<file path="config.mk">
export PLATFORM = asap7
export DESIGN_NAME = sprite_layer_gen
export DESIGN_NICKNAME = d
export VERILOG_FILES = /design/src/rtl/sprite_layer_gen_pkg.sv /design/src/rtl/sprite_layer_gen_anim_phase.sv /design/src/rtl/sprite_layer_gen.sv
export SDC_FILE = /design/constraint.sdc
export NUM_CORES = 1
export LEC_CHECK = 0
export BUFFER_PORTS_ARGS = -buffer_cell BUFx4_ASAP7_75t_R
export CAP_MARGIN = 0
export CORE_ASPECT_RATIO = 0.8
export CORE_UTILIZATION = 27
export CORNER = TC
export CTS_CLUSTER_SIZE = 25
export DETAILED_ROUTE_END_ITERATION = 10
export PLACE_DENSITY = 0.56
export SYNTH_ARGS = -nofsm -noshare
export SYNTH_HDL_FRONTEND = slang
export SYNTH_SLANG_ARGS = --single-unit
export TNS_END_PERCENT = 100
</file>
<file path="constraint.sdc">
# times in ps, capacitances in fF
create_clock -name pixel_clk_in -period 1070 [get_ports pixel_clk_in]
set_input_delay 53.5 -clock pixel_clk_in [delete_from_list [all_inputs] [get_ports pixel_clk_in]]
set_output_delay 53.5 -clock pixel_clk_in [all_outputs]
set_load 1 [all_outputs]
</file>
<file path="src/rtl/sprite_layer_gen_pkg.sv">
// Shared widths, scan limits and per-sprite configuration record for the sprite layer.
package sprite_pkg;
    localparam int X_W     = 13;
    localparam int Y_W     = 10;
    localparam int FRAME_W = 3;
    localparam int H_LIMIT = 575;
    localparam int V_LIMIT = 239;
    // Wide enough that world/sprite differences never wrap for any input combination.
    localparam int CALC_W  = 16;

    typedef struct packed {
        logic [X_W-1:0]     x;
        logic [Y_W-1:0]     y;
        logic               enable;
        logic               flip;
        logic               anim_en;
        logic [FRAME_W-1:0] base_frame;
        logic [FRAME_W-1:0] anim_len;
    } sprite_cfg_t;
endpackage

</file>
<file path="src/rtl/sprite_layer_gen_anim_phase.sv">
// Per-sprite animation phase counter; steps on anim ticks and wraps at the cycle length.
module sprite_anim_phase
    import sprite_pkg::*;
(
    input  logic               clk,
    input  logic               srst,
    input  logic               tick,
    input  logic               anim_en,
    input  logic [FRAME_W-1:0] anim_len,
    output logic [FRAME_W-1:0] phase
);
    logic [FRAME_W-1:0] phase_reg;
    logic [FRAME_W:0]   len_eff;
    logic [FRAME_W:0]   phase_inc;

    assign len_eff   = (anim_len == '0) ? (FRAME_W+1)'(1) : {1'b0, anim_len};
    assign phase_inc = {1'b0, phase_reg} + 1'b1;

    // Using >= also recovers a phase left beyond a shortened cycle.
    always_ff @(posedge clk) begin
        if (srst || !anim_en) begin
            phase_reg <= '0;
        end else if (tick) begin
            phase_reg <= (phase_inc >= len_eff) ? '0 : phase_inc[FRAME_W-1:0];
        end
    end

    assign phase = phase_reg;
endmodule

</file>
<file path="src/rtl/sprite_layer_gen.sv">
// Multi-sprite ROM address generator: per-sprite hit test (stage 1), priority pick and address (stage 2).
module sprite_layer_gen
    import sprite_pkg::*;
#(
    parameter int WIDTH       = 16,
    parameter int HEIGHT      = 32,
    parameter int NUM_FRAMES  = 8,
    parameter int NUM_SPRITES = 4,
    parameter int FRAME_HOLD  = 6,
    parameter int H_LIMIT     = sprite_pkg::H_LIMIT,
    parameter int V_LIMIT     = sprite_pkg::V_LIMIT,
    localparam int ADDR_W     = $clog2(WIDTH*HEIGHT*NUM_FRAMES),
    localparam int ID_W       = (NUM_SPRITES > 1) ? $clog2(NUM_SPRITES) : 1
) (
    input  logic                         pixel_clk_in,
    input  logic                         rst_in,
    input  logic [10:0]                  hcount_in,
    input  logic [9:0]                   vcount_in,
    input  logic [11:0]                  offset_background,
    input  logic [X_W*NUM_SPRITES-1:0]   x_in,
    input  logic [Y_W*NUM_SPRITES-1:0]   y_in,
    input  logic [NUM_SPRITES-1:0]       enable_in,
    input  logic [NUM_SPRITES-1:0]       flip_in,
    input  logic [NUM_SPRITES-1:0]       anim_en_in,
    input  logic [FRAME_W*NUM_SPRITES-1:0] base_frame_in,
    input  logic [FRAME_W*NUM_SPRITES-1:0] anim_len_in,
    output logic [ADDR_W-1:0]            image_addr,
    output logic [ID_W-1:0]              sprite_id,
    output logic                         in_sprite
);
    localparam int COL_W  = $clog2(WIDTH);
    localparam int ROW_W  = $clog2(HEIGHT);
    localparam int HOLD_W = (FRAME_HOLD > 1) ? $clog2(FRAME_HOLD) : 1;

    localparam logic signed [CALC_W-1:0] ZERO_S = '0;
    localparam logic signed [CALC_W-1:0] W_S    = CALC_W'(WIDTH);
    localparam logic signed [CALC_W-1:0] H_S    = CALC_W'(HEIGHT);
    localparam logic signed [CALC_W-1:0] HALF_W = CALC_W'(WIDTH/2);
    localparam logic signed [CALC_W-1:0] HALF_H = CALC_W'(HEIGHT/2);
    localparam logic [COL_W-1:0]         COL_MAX = COL_W'(WIDTH-1);

    sprite_cfg_t cfg [NUM_SPRITES];

    logic               hit_c  [NUM_SPRITES];
    logic [COL_W-1:0]   col_c  [NUM_SPRITES];
    logic [ROW_W-1:0]   row_c  [NUM_SPRITES];
    logic [FRAME_W-1:0] phase  [NUM_SPRITES];

    logic               hit_reg  [NUM_SPRITES];
    logic [COL_W-1:0]   col_reg  [NUM_SPRITES];
    logic [ROW_W-1:0]   row_reg  [NUM_SPRITES];
    logic [FRAME_W-1:0] base_reg [NUM_SPRITES];

    logic signed [CALC_W-1:0] world;
    logic signed [CALC_W-1:0] scan_row;
    logic                     active;

    logic              fs_raw;
    logic              fs_prev_reg;
    logic              frame_start;
    logic [HOLD_W-1:0] hold_cnt_reg;
    logic              anim_tick;

    assign world    = signed'(CALC_W'(hcount_in)) + signed'(CALC_W'(offset_background));
    assign scan_row = signed'(CALC_W'(vcount_in));
    assign active   = (hcount_in <= 11'(H_LIMIT)) && (vcount_in <= 10'(V_LIMIT));

    // Edge-detect the top-left pixel so a stalled scan at (0,0) counts once.
    assign fs_raw      = (hcount_in == '0) && (vcount_in == '0);
    assign frame_start = fs_raw && !fs_prev_reg;
    assign anim_tick   = frame_start && (hold_cnt_reg == HOLD_W'(FRAME_HOLD-1));

    always_ff @(posedge pixel_clk_in) begin
        if (rst_in) begin
            fs_prev_reg  <= 1'b0;
            hold_cnt_reg <= '0;
        end else begin
            fs_prev_reg <= fs_raw;
            if (frame_start) begin
                hold_cnt_reg <= (hold_cnt_reg == HOLD_W'(FRAME_HOLD-1)) ? '0 : hold_cnt_reg + 1'b1;
            end
        end
    end

    for (genvar gi = 0; gi < NUM_SPRITES; gi++) begin : g_sprite
        logic signed [CALC_W-1:0] left;
        logic signed [CALC_W-1:0] top;
        logic signed [CALC_W-1:0] col;
        logic signed [CALC_W-1:0] row;
        logic [COL_W-1:0]         col_low;

        assign cfg[gi] = '{
            x:          x_in[gi*X_W +: X_W],
            y:          y_in[gi*Y_W +: Y_W],
            enable:     enable_in[gi],
            flip:       flip_in[gi],
            anim_en:    anim_en_in[gi],
            base_frame: base_frame_in[gi*FRAME_W +: FRAME_W],
            anim_len:   anim_len_in[gi*FRAME_W +: FRAME_W]
        };

        assign left    = signed'(CALC_W'(cfg[gi].x)) - HALF_W;
        assign top     = signed'(CALC_W'(cfg[gi].y)) - HALF_H;
        assign col     = world - left;
        assign row     = scan_row - top;
        assign col_low = col[COL_W-1:0];

        assign hit_c[gi] = cfg[gi].enable && active
                        && (col >= ZERO_S) && (col < W_S)
                        && (row >= ZERO_S) && (row < H_S);
        assign col_c[gi] = cfg[gi].flip ? (COL_MAX - col_low) : col_low;
        assign row_c[gi] = row[ROW_W-1:0];

        sprite_anim_phase u_phase (
            .clk      (pixel_clk_in),
            .srst     (rst_in),
            .tick     (anim_tick),
            .anim_en  (cfg[gi].anim_en),
            .anim_len (cfg[gi].anim_len),
            .phase    (phase[gi])
        );
    end

    always_ff @(posedge pixel_clk_in) begin
        for (int i = 0; i < NUM_SPRITES; i++) begin
            if (rst_in) begin
                hit_reg[i]  <= 1'b0;
                col_reg[i]  <= '0;
                row_reg[i]  <= '0;
                base_reg[i] <= '0;
            end else begin
                hit_reg[i]  <= hit_c[i];
                col_reg[i]  <= col_c[i];
                row_reg[i]  <= row_c[i];
                base_reg[i] <= cfg[i].base_frame;
            end
        end
    end

    logic               sel_hit;
    logic [ID_W-1:0]    sel_id;
    logic [COL_W-1:0]   sel_col;
    logic [ROW_W-1:0]   sel_row;
    logic [FRAME_W-1:0] sel_frame;
    logic [ADDR_W-1:0]  sel_addr;

    // Scan from the lowest priority upwards so the lowest-index hit is written last.
    always_comb begin
        sel_hit   = 1'b0;
        sel_id    = '0;
        sel_col   = '0;
        sel_row   = '0;
        sel_frame = '0;
        for (int i = NUM_SPRITES-1; i >= 0; i--) begin
            if (hit_reg[i]) begin
                sel_hit   = 1'b1;
                sel_id    = ID_W'(i);
                sel_col   = col_reg[i];
                sel_row   = row_reg[i];
                sel_frame = base_reg[i] + phase[i];
            end
        end
        // Power-of-2 geometry: frame*W*H + row*W + col is a plain concatenation.
        sel_addr = ADDR_W'({sel_frame, sel_row, sel_col});
    end

    always_ff @(posedge pixel_clk_in) begin
        if (rst_in) begin
            image_addr <= '0;
            sprite_id  <= '0;
            in_sprite  <= 1'b0;
        end else begin
            image_addr <= sel_hit ? sel_addr : '0;
            sprite_id  <= sel_id;
            in_sprite  <= sel_hit;
        end
    end
endmodule

</file>
==> results of run 1 <==
==> per-layer routing <==
| layer | track usage, % | vias up |
|---|---|---|
| M1 | - | 4324 |
| M2 | 17.0 | 5982 |
| M3 | 12.4 | 510 |
| M4 | 1.89 | 132 |
| M5 | 2.69 | 2 |
| M6 | 0 | 0 |
| M7 | 0 | - |
==> final cells by class <==
cell class | count | area (µm²) | share of cell area (%)
multi-input cells | 940 | 113 | 66.9
flip-flops and latches | 83 | 24.2 | 14.4
repair buffers | 178 | 18.2 | 10.8
well taps | 191 | 5.57 | 3.30
inverters | 107 | 4.74 | 2.81
clock buffers | 12 | 2.52 | 1.50
clock inverters | 4 | 0.642 | 0.381
==> cells by family after synthesis <==
kind of cell,count (synthesis)
AND/OR/NAND/NOR,381
AO/OA/AOI/OAI,284
XOR/XNOR,199
buffers and inverters,156
flip-flops,83
adder cells (fa/ha/maj),76
==> power by group through the flow <==
| stage | logic, mW | clock network [mW] | registers, mW |
|---|---|---|---|
| after floorplan | 0.198 | 0 | 0.107 |
| after global placement | 0.235 | 0 | 0.107 |
| after detailed placement | 0.236 | 0 | 0.107 |
| after CTS | 0.236 | 0.0901 | 0.104 |
| after global routing | 0.246 | 0.0923 | 0.104 |
| final | 0.235 | 0.0886 | 0.104 |
==> worst min-delay path by stage <==
stage                                 startpoint                            to  depth (start not counted)
finish                          base_frame_in[2]     base_reg[0][2]$_SDFF_PP0_                          2
detailed placement  hold_cnt_reg[0]$_SDFFE_PP0P_  hold_cnt_reg[0]$_SDFFE_PP0P_                          2
global placement    hold_cnt_reg[0]$_SDFFE_PP0P_  hold_cnt_reg[0]$_SDFFE_PP0P_                          2
floorplan                       base_frame_in[0]     base_reg[0][0]$_SDFF_PP0_                          1
CTS                             base_frame_in[8]     base_reg[2][2]$_SDFF_PP0_                          2
global route                    base_frame_in[2]     base_reg[0][2]$_SDFF_PP0_                          2
==> cells in the final DEF, fill, tap and decap left out, drive strengths merged, types with 9 or more instances in the layout <==
cell type  Yosys  final
AND3          38     38
OR4           14     14
AO22           9      9
AND2          78     78
MAJ           52     52
OAI21         26     26
NAND2         54     54
AOI21         39     39
OR3           68     68
XOR2          58     58
NOR2          40     40
XNOR2        141    141
OA211         58     58
FA            24     24
AO21          62     62
BUF           49    190
AND4          18     18
AO221         14     14
OA21          36     36
AND5          10     10
OR2           47     47
DFFHQN        83     83
INV          107    110
==> through the flow <==
stage / setup slack [ps] / power [mW] / hold slack, ps
6_report: 292 / 0.428 / 22.1
4_1_cts: 294 / 0.430 / 18.9
3_3_place_gp: 236 / 0.342 / 68.0
5_1_grt: 269 / 0.443 / 19.0
2_1_floorplan: 281 / 0.305 / 59.5
3_5_place_dp: 228 / 0.343 / 68.0
==> metrics.md, run 1 <==
| Metric | Value |
|---|---|
| Worst reg-to-reg setup slack | 740 ps |
| Post-cts gate resize count | 0 |
| Worst EP arrival | a little over 800 ps |
| Wire length on M3 | 1.59 mm |
| Largest fanout on the critical path | 12 |
| Final Instance Area | 169 µm² |
| Status | complete, no violations |
| Final Max Slew Viols | 0 |
| Largest voltage drop on the vdd net | between 1000 and 1500 µV |
| Residual antenna-violating net count after detailed routing | 0 |
| Critical Path, Cell by Cell | BUFx4, AND2x2, FAx1, BUFx3, OR2x2, AO31x2, MAJx2, INVx1, FAx1, OA33x2, OA21x2, OR3x1, OA211x2, AOI211x1, OA31x2, AOI21x1, MAJx2, FAx1, INVx1, AND4x1, OA211x2, AND5x1, AND5x1, AND5x2 |
| Port-buffer cells | 177 |
| TritonCTS clock tree | done |
| Final core utilization | 31.8% |
| DR pass1 iterations | 4 |
| Filler Cell Count | between 2000 and 3000 |
| Simple logic cell fraction of the synthesized area | 24.2% |
| Diodes inserted | 0 |
| Fraction of registers with async set/reset | 0% |
| Fraction of synthesized cell area taken by the top area cell type | 16.7% |
| Minimum period implied by the final worst setup slack | 778 ps |
| Boundary Pins | 178 |
| Share of post-route cells with drive strength above 1 | 52.0% |
| Normalized max-slew margin | between 40 and 50% |
| Largest area contributor in the netlist | DFFHQNx1_ASAP7_75t_R |
| Sinks on Clock Net | between 80 and 90 |
| Top post-synthesis cells by count | 139 x XNOR2x2_ASAP7_75t_R, 106 x INVx1_ASAP7_75t_R, 83 x DFFHQNx1_ASAP7_75t_R |
| Slowest Stage Delay on Critical Path | 73 ps |
| Post-layout instance count excluding filler cells | 1515 |
| Via total after detailed routing | 11000 |
| Clock latency at the later pin of the worst-skew pair | 56 ps |
| Worst setup SP type | input pin |
| Number of buffers added to fix hold violations after cts | 0 |
| CORE AREA | roughly 530 µm² |
| Part of the power in combinational logic | 55.0% |
| Pin count of the biggest net entering global routing | 54 |
| Initial core utilization | between 20% and 30% |
| Cell Pwr Density | about 2500 nW/µm² |
| Required time of the critical path | 1112 ps |
| Critical-path cell with the highest stage delay | FAx1_ASAP7_75t_R |
| Total internal power | 284 µW |
| Adder-Cell Fraction of Synth Area | 8.07% |
| Cell area after synthesis | 145 µm² |
| Slew at the pin with the worst max-slew slack | 191 ps |
| Die area | 635 µm² |
| Drt wl/cell | 2.43 µm |
| Number of nets in the finished design | 1506 |
| Main combinational cell family by area after synthesis | simple AND/OR/NAND/NOR gates |
| Seq pwr share | between 20% and 30% |
| Inst Count DP | 1499 |
| Clock network fraction of design power | 20.7% |
| Fraction of the mapped netlist area in compound gates | 23.3% |
| Path length in cells of the critical path | 24 |
| Vias in the first global route | 10200 |
| Hold crit path type | input pin to flip-flop |
| Last element of the critical path | hit_reg[0]$_SDFF_PP0_ |
| Reported leakage power | 137 nW |
| Capturing element type of the critical path | flip-flop |
| Critical register-to-register path startpoint | hit_reg[1]$_SDFF_PP0_ |
| Remaining routing DRC violations | 0 |
| Die W | 27.9 µm |
| Share of the synthesized netlist area taken by xor and xnor gates | 22.0% |
| Seq/Total Area, Yosys | ~17% |
| Gr ovfl total | 0 |
| Most used cell along the critical path | FAx1_ASAP7_75t_R |
| Area grow syn2layout | 16.0% |
| Worst setup path category | input pin to flip-flop |
| M2 WL | approximately 1.6 mm |
| Worst clock skew | ~4.6 ps |
| Tcrit/Tclk final | 72.7% |
| Ys Warns | 1 |
| Worst setup path startpoint | hcount_in[0] |
| Clock root buffer | BUFx8_ASAP7_75t_R |
| Unique masters post-synth | 47 |
| TritonCTS buffer count | 9 |
| Synthesized netlist cell count | 1179 |
| Switching power share of the total | 33.7% |
| Clock transition time at the flip-flop clock pins of the worst setup and hold paths | 20 ps |
| RePlAce Congestion | 0.574 |
| First-pass GRT wire length | 5.55 mm |
| DR vias/cell | 7.23 |
| FF-to-FF path depth | 5 |
| Number of buffers and inverters on the critical path | 4 |
| Post-synthesis register bit count | between 80 and 90 |
| Post-route setup TNS | 0 ps |
| Total detailed-routing wirelength | between 3 and 4 mm |
| Switching power | 144 µW |
| Setup-violating endpoint count in the final report | 0 |
| DR iter-0 viols | 230 |
| Total track usage | roughly 6.9% |
| Ys flop type | DFFHQNx1_ASAP7_75t_R |
| Standard cell area after detailed placement | approximately 170 µm² |
| Post-CTS repair timing setup buffer count | 0 |
| Setup repair after global routing missed its margin | false |
| Top Family by Delay on Critical Path | simple AND/OR/NAND/NOR gates |
| Worst reg2reg endpoint | image_addr[11]$_SDFF_PP0_ |
| Most used standard cell by instance count after synthesis | XNOR2x2_ASAP7_75t_R |
| Die Y | 22.7 µm |
| Routed length on M4 | 269 µm |
| Flip-flop count of the largest register after layout | 20 |
| Row count | 76 |
| Total of max-cap violations | 0 |
| Mean instance size in the synthesized netlist | 0.123 µm² |
| Placed wire-length estimate | between 3 and 4 mm |
| Max Root-Sink Buffers | 2 |
| Most area-consuming cells after synthesis | DFFHQNx1_ASAP7_75t_R 17%, XNOR2x2_ASAP7_75t_R 15%, XOR2x2_ASAP7_75t_R 6.4%, AND2x2_ASAP7_75t_R 4.7%, MAJx2_ASAP7_75t_R 4.7% |
| Number of levels in the clock H-tree | 3 |
| Synth Net Count | ~1400 |
| Fmax | ~1300 MHz |
| Number of hold violations in the final report | 0 |
(Power assumes the default switching activity.)
==> run 2, diff against run 1 <==
--- a/config.mk
+++ b/config.mk
@@ -12,7 +12,7 @@
 export CORNER = TC
 export CTS_CLUSTER_SIZE = 25
 export DETAILED_ROUTE_END_ITERATION = 10
-export PLACE_DENSITY = 0.56
+export PLACE_DENSITY = 0.57
 export SYNTH_ARGS = -nofsm -noshare
 export SYNTH_HDL_FRONTEND = slang
 export SYNTH_SLANG_ARGS = --single-unit
==> constraint.sdc (replaced) <==
# times in ps, capacitances in fF
create_clock -name pixel_clk_in -period 667 [get_ports pixel_clk_in]
set_input_delay 33.35 -clock pixel_clk_in [delete_from_list [all_inputs] [get_ports pixel_clk_in]]
set_output_delay 33.35 -clock pixel_clk_in [all_outputs]
set_load 1 [all_outputs]
==> run 2 against run 1 <==
Compared with the run above: clock power grew 59%; final cell count up 3.7%; core utilization increased by 0.92 points; combinational power is 69% higher; critical path type unchanged; flip-flop and latch count unchanged; die area unchanged; sequential share of layout area down 0.40 points; clock-buffer cell count unchanged; first-iteration DRC count is 53% higher; non-clock buffer count increased by 56; critical path depth stayed put.
==> metrics.md, run 2 (same netlist as run 1, synthesis figures left out) <==
| Metric | Value |
|---|---|
| Status | complete, no violations (unchanged) |
| Residual antenna-violating net count after detailed routing | 0 (unchanged) |
| Normalized max-slew margin | 41.7% (was 40.3%) |
| First-pass GRT wire length | 5.58 mm (was 5.55 mm) |
| Share of post-route cells with drive strength above 1 | 54.0% (was 52.0%) |
| Wire length on M3 | 1.59 mm (about the same) |
| Number of levels in the clock H-tree | 3 (unchanged) |
| Row count | 76 (unchanged) |
| Remaining routing DRC violations | 0 (unchanged) |
| Largest voltage drop on the vdd net | 1750 µV (was 1090 µV) |
| Initial core utilization | 27.4% (unchanged) |
| Critical Path, Cell by Cell | BUFx12f, AND2x4, FAx1, BUFx3, OR2x2, AO31x2, MAJx2, INVx2, FAx1, OA33x2, OA21x2, OR3x1, OA211x2, AOI211x1, OA31x2, AOI21x1, MAJx2, FAx1, INVx1, AND4x1, OA211x2, AND5x1, AND5x1, AND5x2 (was BUFx4, AND2x2, FAx1, BUFx3, OR2x2, AO31x2, MAJx2, INVx1, FAx1, OA33x2, OA21x2, OR3x1, OA211x2, AOI211x1, OA31x2, AOI21x1, MAJx2, FAx1, INVx1, AND4x1, OA211x2, AND5x1, AND5x1, AND5x2) |
| Worst setup path category | input pin to flip-flop (unchanged) |
| Flip-flop count of the largest register after layout | 20 (unchanged) |
| Max Root-Sink Buffers | 2 (unchanged) |
| RePlAce Congestion | 0.581 (was 0.574) |
| Highest-count cells in the layout ignoring fill and taps | 175 x BUFx4_ASAP7_75t_R, 139 x XNOR2x2_ASAP7_75t_R, 105 x INVx1_ASAP7_75t_R (was 177 x BUFx4_ASAP7_75t_R, 139 x XNOR2x2_ASAP7_75t_R, 105 x INVx1_ASAP7_75t_R) |
| Most used cell along the critical path | FAx1_ASAP7_75t_R (unchanged) |
| Post-Place Setup Slack | -70.2 ps (was 228 ps) |
| DR pass1 iterations | 4 (unchanged) |
| Diodes inserted | 0 (unchanged) |
| Die area | 635 µm² (unchanged) |
| Setup repair after global routing missed its margin | true (was false) |
| Number of hold violations in the final report | 0 (unchanged) |
| Number of buffers and inverters on the critical path | 4 (unchanged) |
| Boundary Pins | 178 (unchanged) |
| Setup-violating endpoint count in the final report | 0 (unchanged) |
| Sinks on Clock Net | 83 (unchanged) |
| Min setup slack post-route | 16.3 ps (was 292 ps) |
| Worst clock skew | 4.44 ps (was 4.64 ps) |
| Post-route setup TNS | 0 ps (unchanged) |
| Hold crit path type | input pin to flip-flop (unchanged) |
| Reported leakage power | 144 nW (was 137 nW) |
| Most common cell after layout, fill and taps aside | BUFx4_ASAP7_75t_R (unchanged) |
| Overall power after layout | 704 µW (was 428 µW) |
| Die Y | 22.7 µm (unchanged) |
| Total of max-cap violations | 0 (unchanged) |
| Number of nets in the finished design | 1562 (was 1506) |
| Pin count of the biggest net entering global routing | 30 (was 54) |
| Total detailed-routing wirelength | 3.69 mm (about the same) |
| Die W | 27.9 µm (unchanged) |
| Final Max Slew Viols | 0 (unchanged) |
| Slowest Stage Delay on Critical Path | 49 ps (was 73 ps) |
| Worst setup SP type | input pin (unchanged) |
| Minimum period implied by the final worst setup slack | 651 ps |
| Clock root buffer | BUFx8_ASAP7_75t_R (unchanged) |
| Drt wl/cell | 2.35 µm (was 2.43 µm) |
| Clock transition time at the flip-flop clock pins of the worst setup and hold paths | 18 ps (was 20 ps) |
| Routed length on M4 | 301 µm (was 269 µm) |
| Gr ovfl total | 0 (unchanged) |
| DR vias/cell | 7.17 (was 7.23) |
| TritonCTS buffer count | 9 (unchanged) |
| Required time of the critical path | 709 ps (was 1112 ps) |
| Clock latency at the later pin of the worst-skew pair | 57 ps (was 56 ps) |
| Total track usage | 6.94% (was 6.91%) |
| CORE AREA | 531 µm² (unchanged) |
| Area grow syn2layout | 19.4% (was 16.0%) |
| Via total after detailed routing | 11300 (was 11000) |
| Tcrit/Tclk final | 97.6% |
| Top Family by Delay on Critical Path | simple AND/OR/NAND/NOR gates (unchanged) |
| Largest fanout on the critical path | 3 (was 12) |
| Worst EP arrival | 693 ps (was 820 ps) |
| Port-buffer cells | 177 (unchanged) |
| DR iter-0 viols | 353 (was 230) |
| Slew at the pin with the worst max-slew slack | 187 ps (was 191 ps) |
| Fmax | 1540 MHz |
| Capturing element type of the critical path | flip-flop (unchanged) |
| Cell Pwr Density | 4060 nW/µm² (was 2540 nW/µm²) |
| Vias in the first global route | 10600 (was 10200) |
| M2 WL | 1.60 mm (was 1.61 mm) |
| TritonCTS clock tree | done (unchanged) |
| Placed wire-length estimate | 3.15 mm (was 3.11 mm) |
| Critical-path cell with the highest stage delay | FAx1_ASAP7_75t_R (unchanged) |
==> run 2: changes by cell type in the layout (fill, tap and decap cells not counted), sizes merged <==
cell	change
CKINVDC	-1
INV	+1
BUF	+56
==> run 2: final timing paths <==
kind                                startpoint                            to  slack [ps]  depth (start not counted)
setup / recovery          offset_background[0]         hit_reg[0]$_SDFF_PP0_          16                         24
hold / removal                base_frame_in[4]     base_reg[1][1]$_SDFF_PP0_           4                          2
setup reg to reg         hit_reg[1]$_SDFF_PP0_     image_addr[10]$_SDFF_PP0_         335                          5
hold reg to reg   hold_cnt_reg[0]$_SDFFE_PP0P_  hold_cnt_reg[0]$_SDFFE_PP0P_          68                          2
==> run 2: power by group <==
| part | switching [mW] | internal [mW] | total, mW |
|---|---|---|---|
| registers | 0.00399 | 0.163 | 0.167 |
| clock network | 0.0598 | 0.0813 | 0.141 |
| logic | 0.170 | 0.226 | 0.396 |
| total | 0.234 | 0.470 | 0.704 |
==> run 2: stage by stage <==
step | instances | cell area (µm²) | utilization, % | hold WS [ps]
after floorplan | 1179 | 145 | - | 39.4
after global placement | 1546 | 170 | 31.9 | 63.8
after detailed placement | 1546 | 170 | 31.9 | 63.9
after CTS | 1570 | 173 | 32.6 | 0.826
after global routing | 1571 | 173 | 32.7 | 0.379
final | 1571 | 173 | 32.7 | 4.03
==> run 2: routing by layer <==
metal	up-vias	part of all wire, %	track usage (%)
M1	4435	-	-
M5	6	5.4	2.29
M6	2	0	0
M3	550	43	12.5
M4	127	8.2	2.25
M7	-	0.027	0
M2	6143	43	16.9
==> run 2: worst register-to-register path: stages (launching register included) <==
cell and delay (ps):
DFFHQNx1_ASAP7_75t_R 103, INVx1_ASAP7_75t_R 94, AO221x1_ASAP7_75t_R 52, OA211x2_ASAP7_75t_R 36
AO21x1_ASAP7_75t_R 23, AND2x2_ASAP7_75t_R 20
==> run 2: cell type report <==
type                    instances  area [µm²]
repair buffers                234        23.2
fillers                      2541         357
clock inverters                 4       0.437
inverters                     107        4.74
multi-input cells             940         113
flip-flops and latches         83        24.2
well taps                     191        5.57
clock buffers                  12        2.52
==> run 2: what timing repair did <==
item                       CTS  global route
hold endpoints to repair     4             1
hold buffers                 4             1
pin swaps                    6            15
gates resized for setup      0             5
setup endpoints to repair    1             1
setup buffers                4             0
